### src/rtl/hamming_pkg.sv
// Shared definitions for the Hamming (8,4) decode path: decoder error-flag
// encodings and the nibble packer state encoding.
package hamming_pkg;

  localparam logic [1:0] ERR_NONE = 2'b00;
  localparam logic [1:0] ERR_CORR = 2'b01;
  localparam logic [1:0] ERR_DBL  = 2'b10;

  typedef enum logic [1:0] {
    EMPTY = 2'd0,
    HALF  = 2'd1,
    FULL  = 2'd2
  } pack_state_e;

endpackage

### src/rtl/hamming_sat_counter.sv
// Saturating up-counter with synchronous clear; clear wins over increment.
module hamming_sat_counter #(
  parameter int W = 8
) (
  input  logic         clk,
  input  logic         rst,
  input  logic         clr,
  input  logic         inc,
  output logic [W-1:0] count
);

  always_ff @(posedge clk) begin
    if (rst || clr) begin
      count <= '0;
    end else if (inc && (count != {W{1'b1}})) begin
      count <= count + W'(1);
    end
  end

endmodule

### src/rtl/hamming_nibble_packer.sv
// Packs decoded Hamming nibbles into bytes with per-byte error summary bits
// and keeps saturating counts of corrected / uncorrectable codewords.
module hamming_nibble_packer
  import hamming_pkg::*;
#(
  parameter int CNT_W     = 8,
  parameter bit LOW_FIRST = 1'b1
) (
  input  logic             clk,
  input  logic             rst,
  input  logic             in_valid,
  output logic             in_ready,
  input  logic [3:0]       in_data,
  input  logic [1:0]       in_err,
  input  logic             flush,
  output logic             out_valid,
  input  logic             out_ready,
  output logic [7:0]       out_data,
  output logic             out_corr,
  output logic             out_uncorr,
  output logic             out_partial,
  input  logic             clr_cnt,
  output logic [CNT_W-1:0] corr_cnt,
  output logic [CNT_W-1:0] uncorr_cnt
);

  pack_state_e r_state;
  logic [3:0]  r_hold_data;
  logic        r_hold_corr;
  logic        r_hold_unc;

  logic        w_in_hs;
  logic        w_out_hs;
  logic        w_in_corr;
  logic        w_in_unc;

  function automatic logic [7:0] pack_byte(input logic [3:0] first,
                                           input logic [3:0] second);
    return LOW_FIRST ? {second, first} : {first, second};
  endfunction

  assign in_ready  = (r_state != FULL) || out_ready;
  assign w_in_hs   = in_valid && in_ready;
  assign w_out_hs  = out_valid && out_ready;
  // 2'b11 is treated as a detected double error.
  assign w_in_corr = (in_err == ERR_CORR);
  assign w_in_unc  = in_err[1];

  always_ff @(posedge clk) begin
    if (rst) begin
      r_state     <= EMPTY;
      out_valid   <= 1'b0;
      out_data    <= '0;
      out_corr    <= 1'b0;
      out_uncorr  <= 1'b0;
      out_partial <= 1'b0;
    end else begin
      case (r_state)
        EMPTY: begin
          if (w_in_hs) r_state <= HALF;
        end
        HALF: begin
          if (w_in_hs) begin
            r_state     <= FULL;
            out_valid   <= 1'b1;
            out_data    <= pack_byte(r_hold_data, in_data);
            out_corr    <= r_hold_corr || w_in_corr;
            out_uncorr  <= r_hold_unc || w_in_unc;
            out_partial <= 1'b0;
          end else if (flush) begin
            r_state     <= FULL;
            out_valid   <= 1'b1;
            out_data    <= pack_byte(r_hold_data, 4'h0);
            out_corr    <= r_hold_corr;
            out_uncorr  <= r_hold_unc;
            out_partial <= 1'b1;
          end
        end
        FULL: begin
          // An input handshake here implies out_ready, so the byte leaves too.
          if (w_out_hs) begin
            out_valid <= 1'b0;
            r_state   <= w_in_hs ? HALF : EMPTY;
          end
        end
        default: r_state <= EMPTY;
      endcase
    end
  end

  // Held first nibble; loaded whenever a handshake starts a new byte.
  always_ff @(posedge clk) begin
    if (w_in_hs && (r_state != HALF)) begin
      r_hold_data <= in_data;
      r_hold_corr <= w_in_corr;
      r_hold_unc  <= w_in_unc;
    end
  end

  hamming_sat_counter #(.W(CNT_W)) u_corr_cnt (
    .clk   (clk),
    .rst   (rst),
    .clr   (clr_cnt),
    .inc   (w_in_hs && w_in_corr),
    .count (corr_cnt)
  );

  hamming_sat_counter #(.W(CNT_W)) u_uncorr_cnt (
    .clk   (clk),
    .rst   (rst),
    .clr   (clr_cnt),
    .inc   (w_in_hs && w_in_unc),
    .count (uncorr_cnt)
  );

endmodule

### config.mk
export PLATFORM = ihp-sg13g2
export DESIGN_NAME = hamming_nibble_packer
export DESIGN_NICKNAME = d
export VERILOG_FILES = /design/src/rtl/hamming_pkg.sv /design/src/rtl/hamming_sat_counter.sv /design/src/rtl/hamming_nibble_packer.sv
export SDC_FILE = /design/constraint.sdc
export NUM_CORES = 1
export LEC_CHECK = 0
export ABC_AREA = 1
export BUFFER_PORTS_ARGS = -buffer_cell sg13g2_buf_2
export CORE_MARGIN = 17
export CORE_UTILIZATION = 45
export CTS_CLUSTER_DIAMETER = 30
export DETAILED_ROUTE_END_ITERATION = 8
export GPL_TIMING_DRIVEN = 1
export PLACE_DENSITY = 0.71
export SLEW_MARGIN = 40
export SYNTH_ARGS = -nofsm -noshare
export SYNTH_HDL_FRONTEND = slang
export SYNTH_HIERARCHICAL = 1
export SYNTH_SLANG_ARGS = --single-unit
### constraint.sdc
create_clock -name clk -period 0.9 [get_ports clk]
set_input_delay 0.18 -clock clk [delete_from_list [all_inputs] [get_ports clk]]
set_output_delay 0.18 -clock clk [all_outputs]
set_load 0.01 [all_outputs]
==> reports/qor.csv, run 1 <==
stage,metric,value,unit
status,outcome,"complete, but fails checks",
status,failing checks,setup timing,
critical_path,Worst Path Required,1000,ps
pwr,Power Total,0.00344,W
synth,synthesized area,3400,sq um
finish,area of the multi-input gates,1530,sq um
synth,count of different cell masters after synthesis,21,
detailed_routing,final WL,6.54,mm
synth,sequential share of the synthesized area,51.9,%
critical_path,Worst Setup SP,u_uncorr_cnt/count[1]$_SDFFE_PP0P_,
clock_tree,total CTS buffers,9,
synth,post-synthesis simple-gate area fraction,27.9,%
place,Final GP Congestion,0.475,
floorplanning,# Taps,0,
detailed_routing,1st-iter DRT viols,84,
synth,largest family of logic cells by synthesized area,simple AND/OR/NAND/NOR gates,
critical_path,kind of critical path,flip-flop to flip-flop,
detailed_routing,routed length per instance,17.5,um
timing,Setup TNS Final,-776,ps
pwr,Pwr Density,708,nW/um^2
finish,Storage cell area,1780,sq um
finish,Area Growth Syn to Fin,43.1,%
finish,Antenna Cells,0,
detailed_routing,drt drc,0,
critical_path,crit path max-delay cell type,dfrbpq_2,
timing,"Period Utilization, post-route",107,%
pwr,combinational share of power,10.1,%
global_route,GRT Total Usage,6.23,%
critical_path,CP arrival,1070,ps
finish,Final Core Density,67.7,%
timing,max-fanout violation count,0,
synth,post-synthesis xor/xnor area fraction,2.56,%
timing,WHS,138,ps
timing,post-layout min period,966,ps
detailed_routing,drt via density,4.73,
global_route,largest net degree at the start of global routing,9,
detailed_routing,1st-pass router iterations,4,
timing,Rel. slew slack,93.3,%
place,IO buf count,40,
critical_path,RR Startpoint,u_uncorr_cnt/count[1]$_SDFFE_PP0P_,
clock_tree,clk root buf,buf_4,
clock_tree,htree depth,3,
detailed_routing,Routed Metal2 length,3.67,mm
detailed_routing,Metal3 WL,2.76,mm
timing,"Slew Viols, Final",0,
floorplanning,Initial Util,47.3,%
pwr,Int Power,0.00283,W
synth,Area contributors post-synth,"dfrbpq_1 (52%), nand2_1 (7.9%), a21oi_1 (5.9%)",
pwr,VDD IR-drop max,11.7,mV
pwr,Flop pwr share,66.4,%
floorplanning,die area,14600,sq um
floorplanning,Die W,121,um
clock_tree,CTS tree,built,
detailed_routing,post-route ant nets,0,
critical_path,"Largest stage delay, worst path",210,ps
clock_tree,Worst-path clk slew,40,ps
synth,Mean Syn Cell Area,14.8,sq um
place,DP Worst Slack,-143,ps
global_route,Overflow after GRT,0,
pwr,Sw Share,17.8,%
clock_tree,Worst-Skew Late Latency,230,ps
hold_path,Hold Crit Class,primary input to flip-flop,
floorplanning,Core ar.,7190,sq um
critical_path,"most used cell, CP",nand2_2,
synth,synthesized instance count,229,
timing,worst slew pin tran,167,ps
job,max_cap viols,0,
global_route,first-pass GRT wire length,9.92,mm
critical_path,Worst Setup End Kind,flip-flop,
timing,final setup fails,28,
timing,unrepaired setup endpoints after global routing,yes,
clock_tree,# clock sinks,36,
pwr,Psw,0.000612,W
floorplanning,DIE HEIGHT,121,um
pwr,leak pwr,170,nW
finish,fill count,377,
global_route,antenna violations before repair,0,
timing,Final Hold Fails,0,
detailed_routing,Metal4 WL,111,um
hold_path,hold path startpoint,in_data[3],
synth,Yosys top cell by area,dfrbpq_1,
critical_path,Worst Setup Start Kind,flip-flop,
clock_tree,cts hold-fix bufs,0,
timing,final setup margin,-66.3,ps
synth,Ys Warns,5,
synth,Compound-Gate Fraction of Synth Area,9.46,%
finish,Final nets,380,
finish,share of cells above drive strength 1,36.7,%
timing,clk_skew,5.82,ps
critical_path,Crit Path Max Fanout,7,
synth,multiplexer share of the synthesized area,0,%
critical_path,cells along the critical path,nand2_2 > nor3_2 > nand4_1 > nand2_2 > nand2_1 > a21oi_2,
clock_tree,clk buf depth,2,
place,Detailed Place HPWL,4.76,mm
synth,Synth top area share,51.9,%
timing,Max Clk Rate,1030,MHz
global_route,vias in the first global route,1761,
floorplanning,Core Rows,22,
synth,post-synthesis register bit count,36,
pwr,Clock power frac,23.5,%
floorplanning,I/O pin count,41,
detailed_routing,via count,1763,
[worst paths after layout]
kind	cells past startpoint	slack, ps	endpoint
max	6	-70	u_uncorr_cnt/count[2]$_SDFFE_PP0P_
min	3	140	r_hold_data[3]$_DFFE_PP_
max reg2reg	6	-70	u_uncorr_cnt/count[2]$_SDFFE_PP0P_
min reg2reg	2	290	r_hold_data[3]$_DFFE_PP_
[sequential cells by signal (all words and copies together) (netlist names)]
name / count
out_data: 8
u_corr_cnt/count: 8
u_uncorr_cnt/count: 8
r_hold_data: 4
r_state: 2
out_corr: 1
out_partial: 1
out_uncorr: 1
out_valid: 1
r_hold_corr: 1
r_hold_unc: 1
[metal layers]
| layer | up-vias | track usage, % | share of wire (%) |
|---|---|---|---|
| Metal5 | - | 0 | 0 |
| Metal4 | 0 | 0 | 1.7 |
| Metal3 | 30 | 9.84 | 42 |
| Metal2 | 736 | 15.7 | 56 |
| Metal1 | 997 | - | - |
[Yosys cell counts]
cell and count:
nand4_1 2, inv_1 33, dfrbpq_1 36, buf_1 2, nor2_2 4, buf_2 1, nor2_1 23, buf_8 1
a21oi_2 4, o21ai_1 7, inv_4 2, nor3_2 2, nand2_2 13, a21oi_1 22, nand3_1 21, nor3_1 4
tiehi 3, nand2_1 37, nor2b_1 5, xnor2_1 6, inv_2 1
[power groups by stage]
stage / logic [W] / registers (W) / clock network, W
2_1_floorplan: 0.000158 / 0.00232 / 0
3_3_place_gp: 0.000280 / 0.00231 / 0
3_5_place_dp: 0.000286 / 0.00231 / 0
4_1_cts: 0.000309 / 0.00229 / 0.000840
5_1_grt: 0.000386 / 0.00229 / 0.000904
6_report: 0.000348 / 0.00229 / 0.000808
[logic make-up (layout without fill, tap and decap cells)]
logic type	count (synthesis)	count (layout)
AO/OA/AOI/OAI	33	33
XOR/XNOR	6	6
buffers and inverters	40	151
flip-flops	36	36
other	3	36
AND/OR/NAND/NOR	111	111
[metrics by stage]
step / cells / instance area (sq um)
finish: 373 / 4860
global route: 373 / 4860
CTS: 364 / 4650
detailed placement: 341 / 4320
global placement: 341 / 4320
floorplan: 262 / 3660
[cell usage in the layout (no fill, tap or decap), drive strengths merged]
cell / Yosys / layout
dfrbpq: 36 / 36
nor2b: 5 / 5
nand3: 21 / 21
buf: 4 / 111
tiehi: 3 / 36
nand4: 2 / 2
a21oi: 26 / 26
nand2: 50 / 50
inv: 36 / 40
xnor2: 6 / 6
nor3: 6 / 6
nor2: 27 / 27
o21ai: 7 / 7
[cell type report]
class                           count  area share (%)
Inverter                           36            4.40
Clock inverter                      4           0.448
Multi-Input combinational cell    150            31.5
Clock buffer                       12            3.14
Sequential cell                    36            36.6
Timing Repair Buffer               99            18.6
Tie cell                           36            5.38
[worst max-delay path: cells and delay by family, from the launching register on]
family             cells  cell delay [ps]
AOI/OAI and AO/OA      1               70
DFF                    1              210
and+or+nand+nor        5              560
[what timing repair did]
action | CTS | global route
resized for setup | 19 | 32
setup buffers | 7 | 10
setup endpoints to repair | 23 | 37
pin swaps | 13 | 14
Note: power is estimated with default switching activity, not from simulation.
==> inputs of run 2 (changes only) <==
Settings changed: CTS_BUF_LIST set to sg13g2_buf_8.
==> reports/qor.csv, run 2 (synthesis results as in run 1) <==
stage,metric,value,unit
detailed_routing,drt via density,4.79,
critical_path,Worst Setup End Kind,flip-flop,
critical_path,Bufs and invs on worst path,0,
global_route,antenna violations before repair,0,
floorplanning,Initial Util,47.3,%
critical_path,"Largest stage delay, worst path",200,ps
timing,worst slew pin tran,169,ps
hold_path,Hold Crit Class,primary input to flip-flop,
global_route,first-pass GRT wire length,10.1,mm
job,max_cap viols,0,
global_route,GRT Total Usage,6.38,%
finish,fill count,372,
timing,final setup margin,-61.3,ps
detailed_routing,routed length per instance,18.2,um
critical_path,cells along the critical path,nand2_2 > nor3_2 > nand4_1 > nand2_2 > nand2_1 > a21oi_2,
timing,Final Hold Fails,0,
floorplanning,Die W,121,um
clock_tree,# clock sinks,36,
floorplanning,# Taps,0,
pwr,Pwr Density,783,nW/um^2
timing,max-fanout violation count,0,
floorplanning,DIE HEIGHT,121,um
timing,"Slew Viols, Final",0,
finish,Area Growth Syn to Fin,45.9,%
critical_path,Worst Path Required,950,ps
finish,Antenna Cells,0,
floorplanning,I/O pin count,41,
timing,Rel. slew slack,93.3,%
clock_tree,htree depth,3,
timing,Setup TNS Final,-962,ps
place,Final GP Congestion,0.475,
status,failing checks,setup timing,
timing,Max Clk Rate,1040,MHz
detailed_routing,1st-iter DRT viols,75,
floorplanning,die area,14600,sq um
critical_path,Crit Path Max Fanout,7,
place,Detailed Place HPWL,4.76,mm
finish,design area,4960,sq um
status,outcome,"complete, but fails checks",
detailed_routing,1st-pass router iterations,4,
global_route,largest net degree at the start of global routing,9,
detailed_routing,post-route ant nets,0,
finish,Regs by FF count,"out_data: 8 flops, u_corr_cnt/count: 8 flops, u_uncorr_cnt/count: 8 flops",
finish,Final nets,381,
critical_path,CP arrival,1010,ps
floorplanning,Core ar.,7190,sq um
critical_path,Worst Setup Start Kind,flip-flop,
clock_tree,cts hold-fix bufs,0,
clock_tree,CTS tree,built,
clock_tree,clk buf depth,2,
finish,"commonest non-fill, non-tap cell in the layout",buf_1,
place,placed insts,341,
detailed_routing,drt drc,0,
timing,final setup fails,28,
timing,post-layout min period,961,ps
clock_tree,Worst-Skew Late Latency,170,ps
timing,unrepaired setup endpoints after global routing,yes,
place,dpl cell area,4320,sq um
critical_path,"most used cell, CP",nand2_2,
pwr,leak pwr,168,nW
clock_tree,total CTS buffers,9,
detailed_routing,final WL,6.79,mm
detailed_routing,via count,1792,
global_route,Overflow after GRT,0,
place,IO buf count,40,
critical_path,Top delay family on crit path,simple AND/OR/NAND/NOR gates,
critical_path,kind of critical path,flip-flop to flip-flop,
place,DP Worst Slack,-143,ps
critical_path,crit path max-delay cell type,dfrbpq_2,
clock_tree,Worst-path clk slew,30,ps
finish,share of cells above drive strength 1,36.4,%
clock_tree,clk root buf,buf_8,
global_route,vias in the first global route,1766,
pwr,VDD IR-drop max,6.98,mV
timing,clk_skew,3.33,ps
finish,non-filler instance count after layout,374,
floorplanning,Core Rows,22,
timing,"Period Utilization, post-route",107,%
finish,"commonest non-fill, non-tap cells in the layout","buf_1 (47), buf_2 (46), inv_1 (38)",
run 2: cell count changes in the layout (fill, tap and decap cells not counted), sizes merged:
cell  previous run  this run
inv             40        43
buf            111       109
run 2: per-stage QoR:
step | power, W | hold WS, ps | utilization, %
floorplan | 0.00248 | 230 | -
global placement | 0.00259 | 278 | 60.2
detailed placement | 0.00260 | 281 | 60.2
CTS | 0.00385 | 195 | 65.1
global route | 0.00402 | 190 | 69.0
finish | 0.00388 | 198 | 69.0
run 2: worst paths after layout:
check / from / cells after the start / endpoint / slack [ps]
max: u_uncorr_cnt/count[1]$_SDFFE_PP0P_ / 6 / u_uncorr_cnt/count[0]$_SDFFE_PP0P_ / -60
min reg2reg: r_hold_data[3]$_DFFE_PP_ / 2 / r_hold_data[3]$_DFFE_PP_ / 290
min: in_data[0] / 3 / r_hold_data[0]$_DFFE_PP_ / 200
max reg2reg: u_uncorr_cnt/count[1]$_SDFFE_PP0P_ / 6 / u_uncorr_cnt/count[0]$_SDFFE_PP0P_ / -60
run 2: repair_timing:
item	4_1_cts	5_1_grt
endpoints found under the hold margin	0	0
pin swaps	10	19
setup endpoints to repair	21	37
setup buffers	5	12
gates cloned	0	0
resized for setup	12	39
run 2: final cells by class:
cell class              count  area (sq um)  area share, %
repair buffers            100           924           18.6
flip-flops and latches     36          1780           35.9
clock buffers               9           212           4.28
multi-input cells         150          1520           30.6
inverters                  36           223           4.50
tie cells                  36           261           5.27
clock inverters             7          38.1          0.769
run 2: worst register-to-register path, stage by stage (launching register included):
cell and delay [ps]:
dfrbpq_2 200, nand2_2 60, nor3_2 100, nand4_1 190
nand2_2 130, nand2_1 80, a21oi_2 70
run 2: layer usage:
layer   GRT usage (%)  wire length, um  up-vias
Metal3           9.74             2760       37
Metal1              -                -     1003
Metal2           16.6             3820      752
Metal5              0                0        -
Metal4              0              210        0
run 2: report_power, final:
| part | internal [W] | switching [W] |
|---|---|---|
| Clock | 0.000757 | 0.000473 |
| Sequential | 0.00227 | 0.0000258 |
| Combinational | 0.000157 | 0.000199 |
| Total | 0.00318 | 0.000698 |
==> inputs of run 3 (changes only) <==
Settings changed: CORE_UTILIZATION 45 to 55, PLACE_DENSITY 0.71 to 0.81, SKIP_LAST_GASP set to 1.
Clock period 0.9 ns to 1.05 ns, I/O delays scaled along.
==> reports/qor.csv, run 3 (synthesis results as in run 1) <==
stage,metric,value,unit
global_route,first-pass GRT wire length,9.27,mm
finish,fill count,272,
floorplanning,Initial Util,57.4,%
critical_path,Worst Setup Start Kind,flip-flop,
pwr,VDD IR-drop max,5.66,mV
critical_path,R2R setup slack,40,ps
clock_tree,CTS tree,built,
detailed_routing,routed length per instance,17.7,um
timing,clk_skew,1.80,ps
pwr,Power Total,0.00322,W
detailed_routing,drt via density,4.91,
timing,Max Clk Rate,994,MHz
timing,final setup fails,0,
floorplanning,# Taps,0,
finish,Regs by FF count,"out_data: 8 flops, u_corr_cnt/count: 8 flops, u_uncorr_cnt/count: 8 flops",
clock_tree,Worst-Skew Late Latency,170,ps
finish,design area,4530,sq um
timing,"Period Utilization, post-route",95.9,%
place,DP Worst Slack,-10.7,ps
detailed_routing,1st-pass router iterations,4,
pwr,Pwr Density,711,nW/um^2
place,Final GP Congestion,0.486,
floorplanning,I/O pin count,41,
detailed_routing,Metal4 WL,213,um
timing,final setup margin,43.5,ps
clock_tree,clk root buf,buf_8,
job,max_cap viols,0,
global_route,antenna violations before repair,0,
hold_path,Hold Crit Class,primary input to flip-flop,
timing,post-layout min period,1010,ps
finish,share of cells above drive strength 1,30.0,%
floorplanning,Core Rows,20,
finish,"commonest non-fill, non-tap cells in the layout","buf_2 (41), tiehi (36), inv_1 (35)",
global_route,largest net degree at the start of global routing,9,
timing,Final Hold Fails,0,
place,Detailed Place HPWL,4.56,mm
finish,Final Core Density,76.6,%
detailed_routing,post-route ant nets,0,
detailed_routing,via count,1684,
hold_path,Worst Hold Depth,3,
finish,"commonest non-fill, non-tap cell in the layout",buf_2,
detailed_routing,Metal3 WL,2.40,mm
timing,worst slew pin tran,196,ps
floorplanning,Die W,113,um
global_route,vias in the first global route,1658,
pwr,leak pwr,112,nW
floorplanning,Core ar.,5910,sq um
clock_tree,# clock sinks,36,
place,placed insts,317,
detailed_routing,drt drc,0,
detailed_routing,Routed Metal2 length,3.47,mm
timing,"Slew Viols, Final",0,
finish,non-filler instance count after layout,343,
clock_tree,total CTS buffers,9,
place,dpl cell area,4120,sq um
clock_tree,htree depth,3,
finish,Final nets,353,
clock_tree,clk buf depth,2,
finish,Area Growth Syn to Fin,33.4,%
finish,Antenna Cells,0,
critical_path,Worst R2R Path Depth,6,
critical_path,Worst Path Required,1070,ps
detailed_routing,1st-iter DRT viols,89,
floorplanning,die area,12700,sq um
status,outcome,finished clean,
place,IO buf count,40,
global_route,Overflow after GRT,0,
critical_path,Crit Path Max Fanout,7,
timing,Rel. slew slack,92.2,%
critical_path,CP arrival,1030,ps
clock_tree,cts hold-fix bufs,0,
timing,unrepaired setup endpoints after global routing,yes,
floorplanning,DIE HEIGHT,113,um
clock_tree,Worst-path clk slew,30,ps
detailed_routing,final WL,6.09,mm
timing,max-fanout violation count,0,
critical_path,Worst Setup End Kind,flip-flop,
critical_path,kind of critical path,flip-flop to flip-flop,
global_route,GRT Total Usage,6.67,%
[run 3: changes by cell type in the layout (fill, tap and decap cells not counted), moves of 2 or more]
cell	previous run	this run
a21oi_1	13	21
a21oi_2	13	5
buf_1	47	28
buf_2	46	41
buf_4	0	2
buf_8	16	10
inv_1	38	35
nand2_1	29	31
nand2_2	21	19
nor2_1	8	21
nor2_2	19	6
[run 3: path summary, 6_finish.rpt]
path	startpoint	to
worst min register to register	out_partial$_SDFFE_PP0P_	out_partial$_SDFFE_PP0P_
worst max register to register	u_uncorr_cnt/count[2]$_SDFFE_PP0P_	u_uncorr_cnt/count[5]$_SDFFE_PP0P_
worst min-delay path	in_data[3]	r_hold_data[3]$_DFFE_PP_
worst max-delay path	u_uncorr_cnt/count[2]$_SDFFE_PP0P_	u_uncorr_cnt/count[5]$_SDFFE_PP0P_
[run 3: cell type report]
type,count,area [sq um],area share [%]
Inverter,36,212,4.69
Clock buffer,9,212,4.69
Multi-Input combinational cell,150,1420,31.2
Tie cell,36,261,5.77
Sequential cell,36,1780,39.3
Clock inverter,4,21.8,0.481
Timing Repair Buffer,72,628,13.9
[run 3: repair_timing]
action	4_1_cts	5_1_grt
endpoints found under the setup margin	1	16
pin swaps	0	10
setup buffers	0	13
gates resized for setup	1	24
[run 3: power breakdown]
group          switching (W)  internal (W)  total [W]
sequential         0.0000207       0.00195    0.00197
clock               0.000373      0.000639    0.00101
combinational       0.000147     0.0000940   0.000241
total               0.000540       0.00268    0.00322
[run 3: through the flow]
| stage | hold WS, ps | setup TNS, ps |
|---|---|---|
| 3_3_place_gp | 279 | 0 |
| 4_1_cts | 224 | 0 |
| 5_1_grt | 228 | -253 |
| 6_report | 230 | 0 |
| 2_1_floorplan | 260 | 0 |
| 3_5_place_dp | 283 | -10.7 |
[run 3: critical path, cell delays in order (launching register included)]
cell	delay [ps]
dfrbpq_2	210
inv_1	50
nor3_2	130
nand4_1	170
nand2_2	110
nor2_1	60
nor3_1	120
[run 3: metal layers]
| metal | up-vias | track usage (%) | share of wire [%] |
|---|---|---|---|
| Metal3 | 30 | 9.56 | 39 |
| Metal2 | 716 | 18.2 | 57 |
| Metal1 | 938 | - | - |
| Metal5 | - | 0 | 0 |
| Metal4 | 0 | 0 | 3.5 |
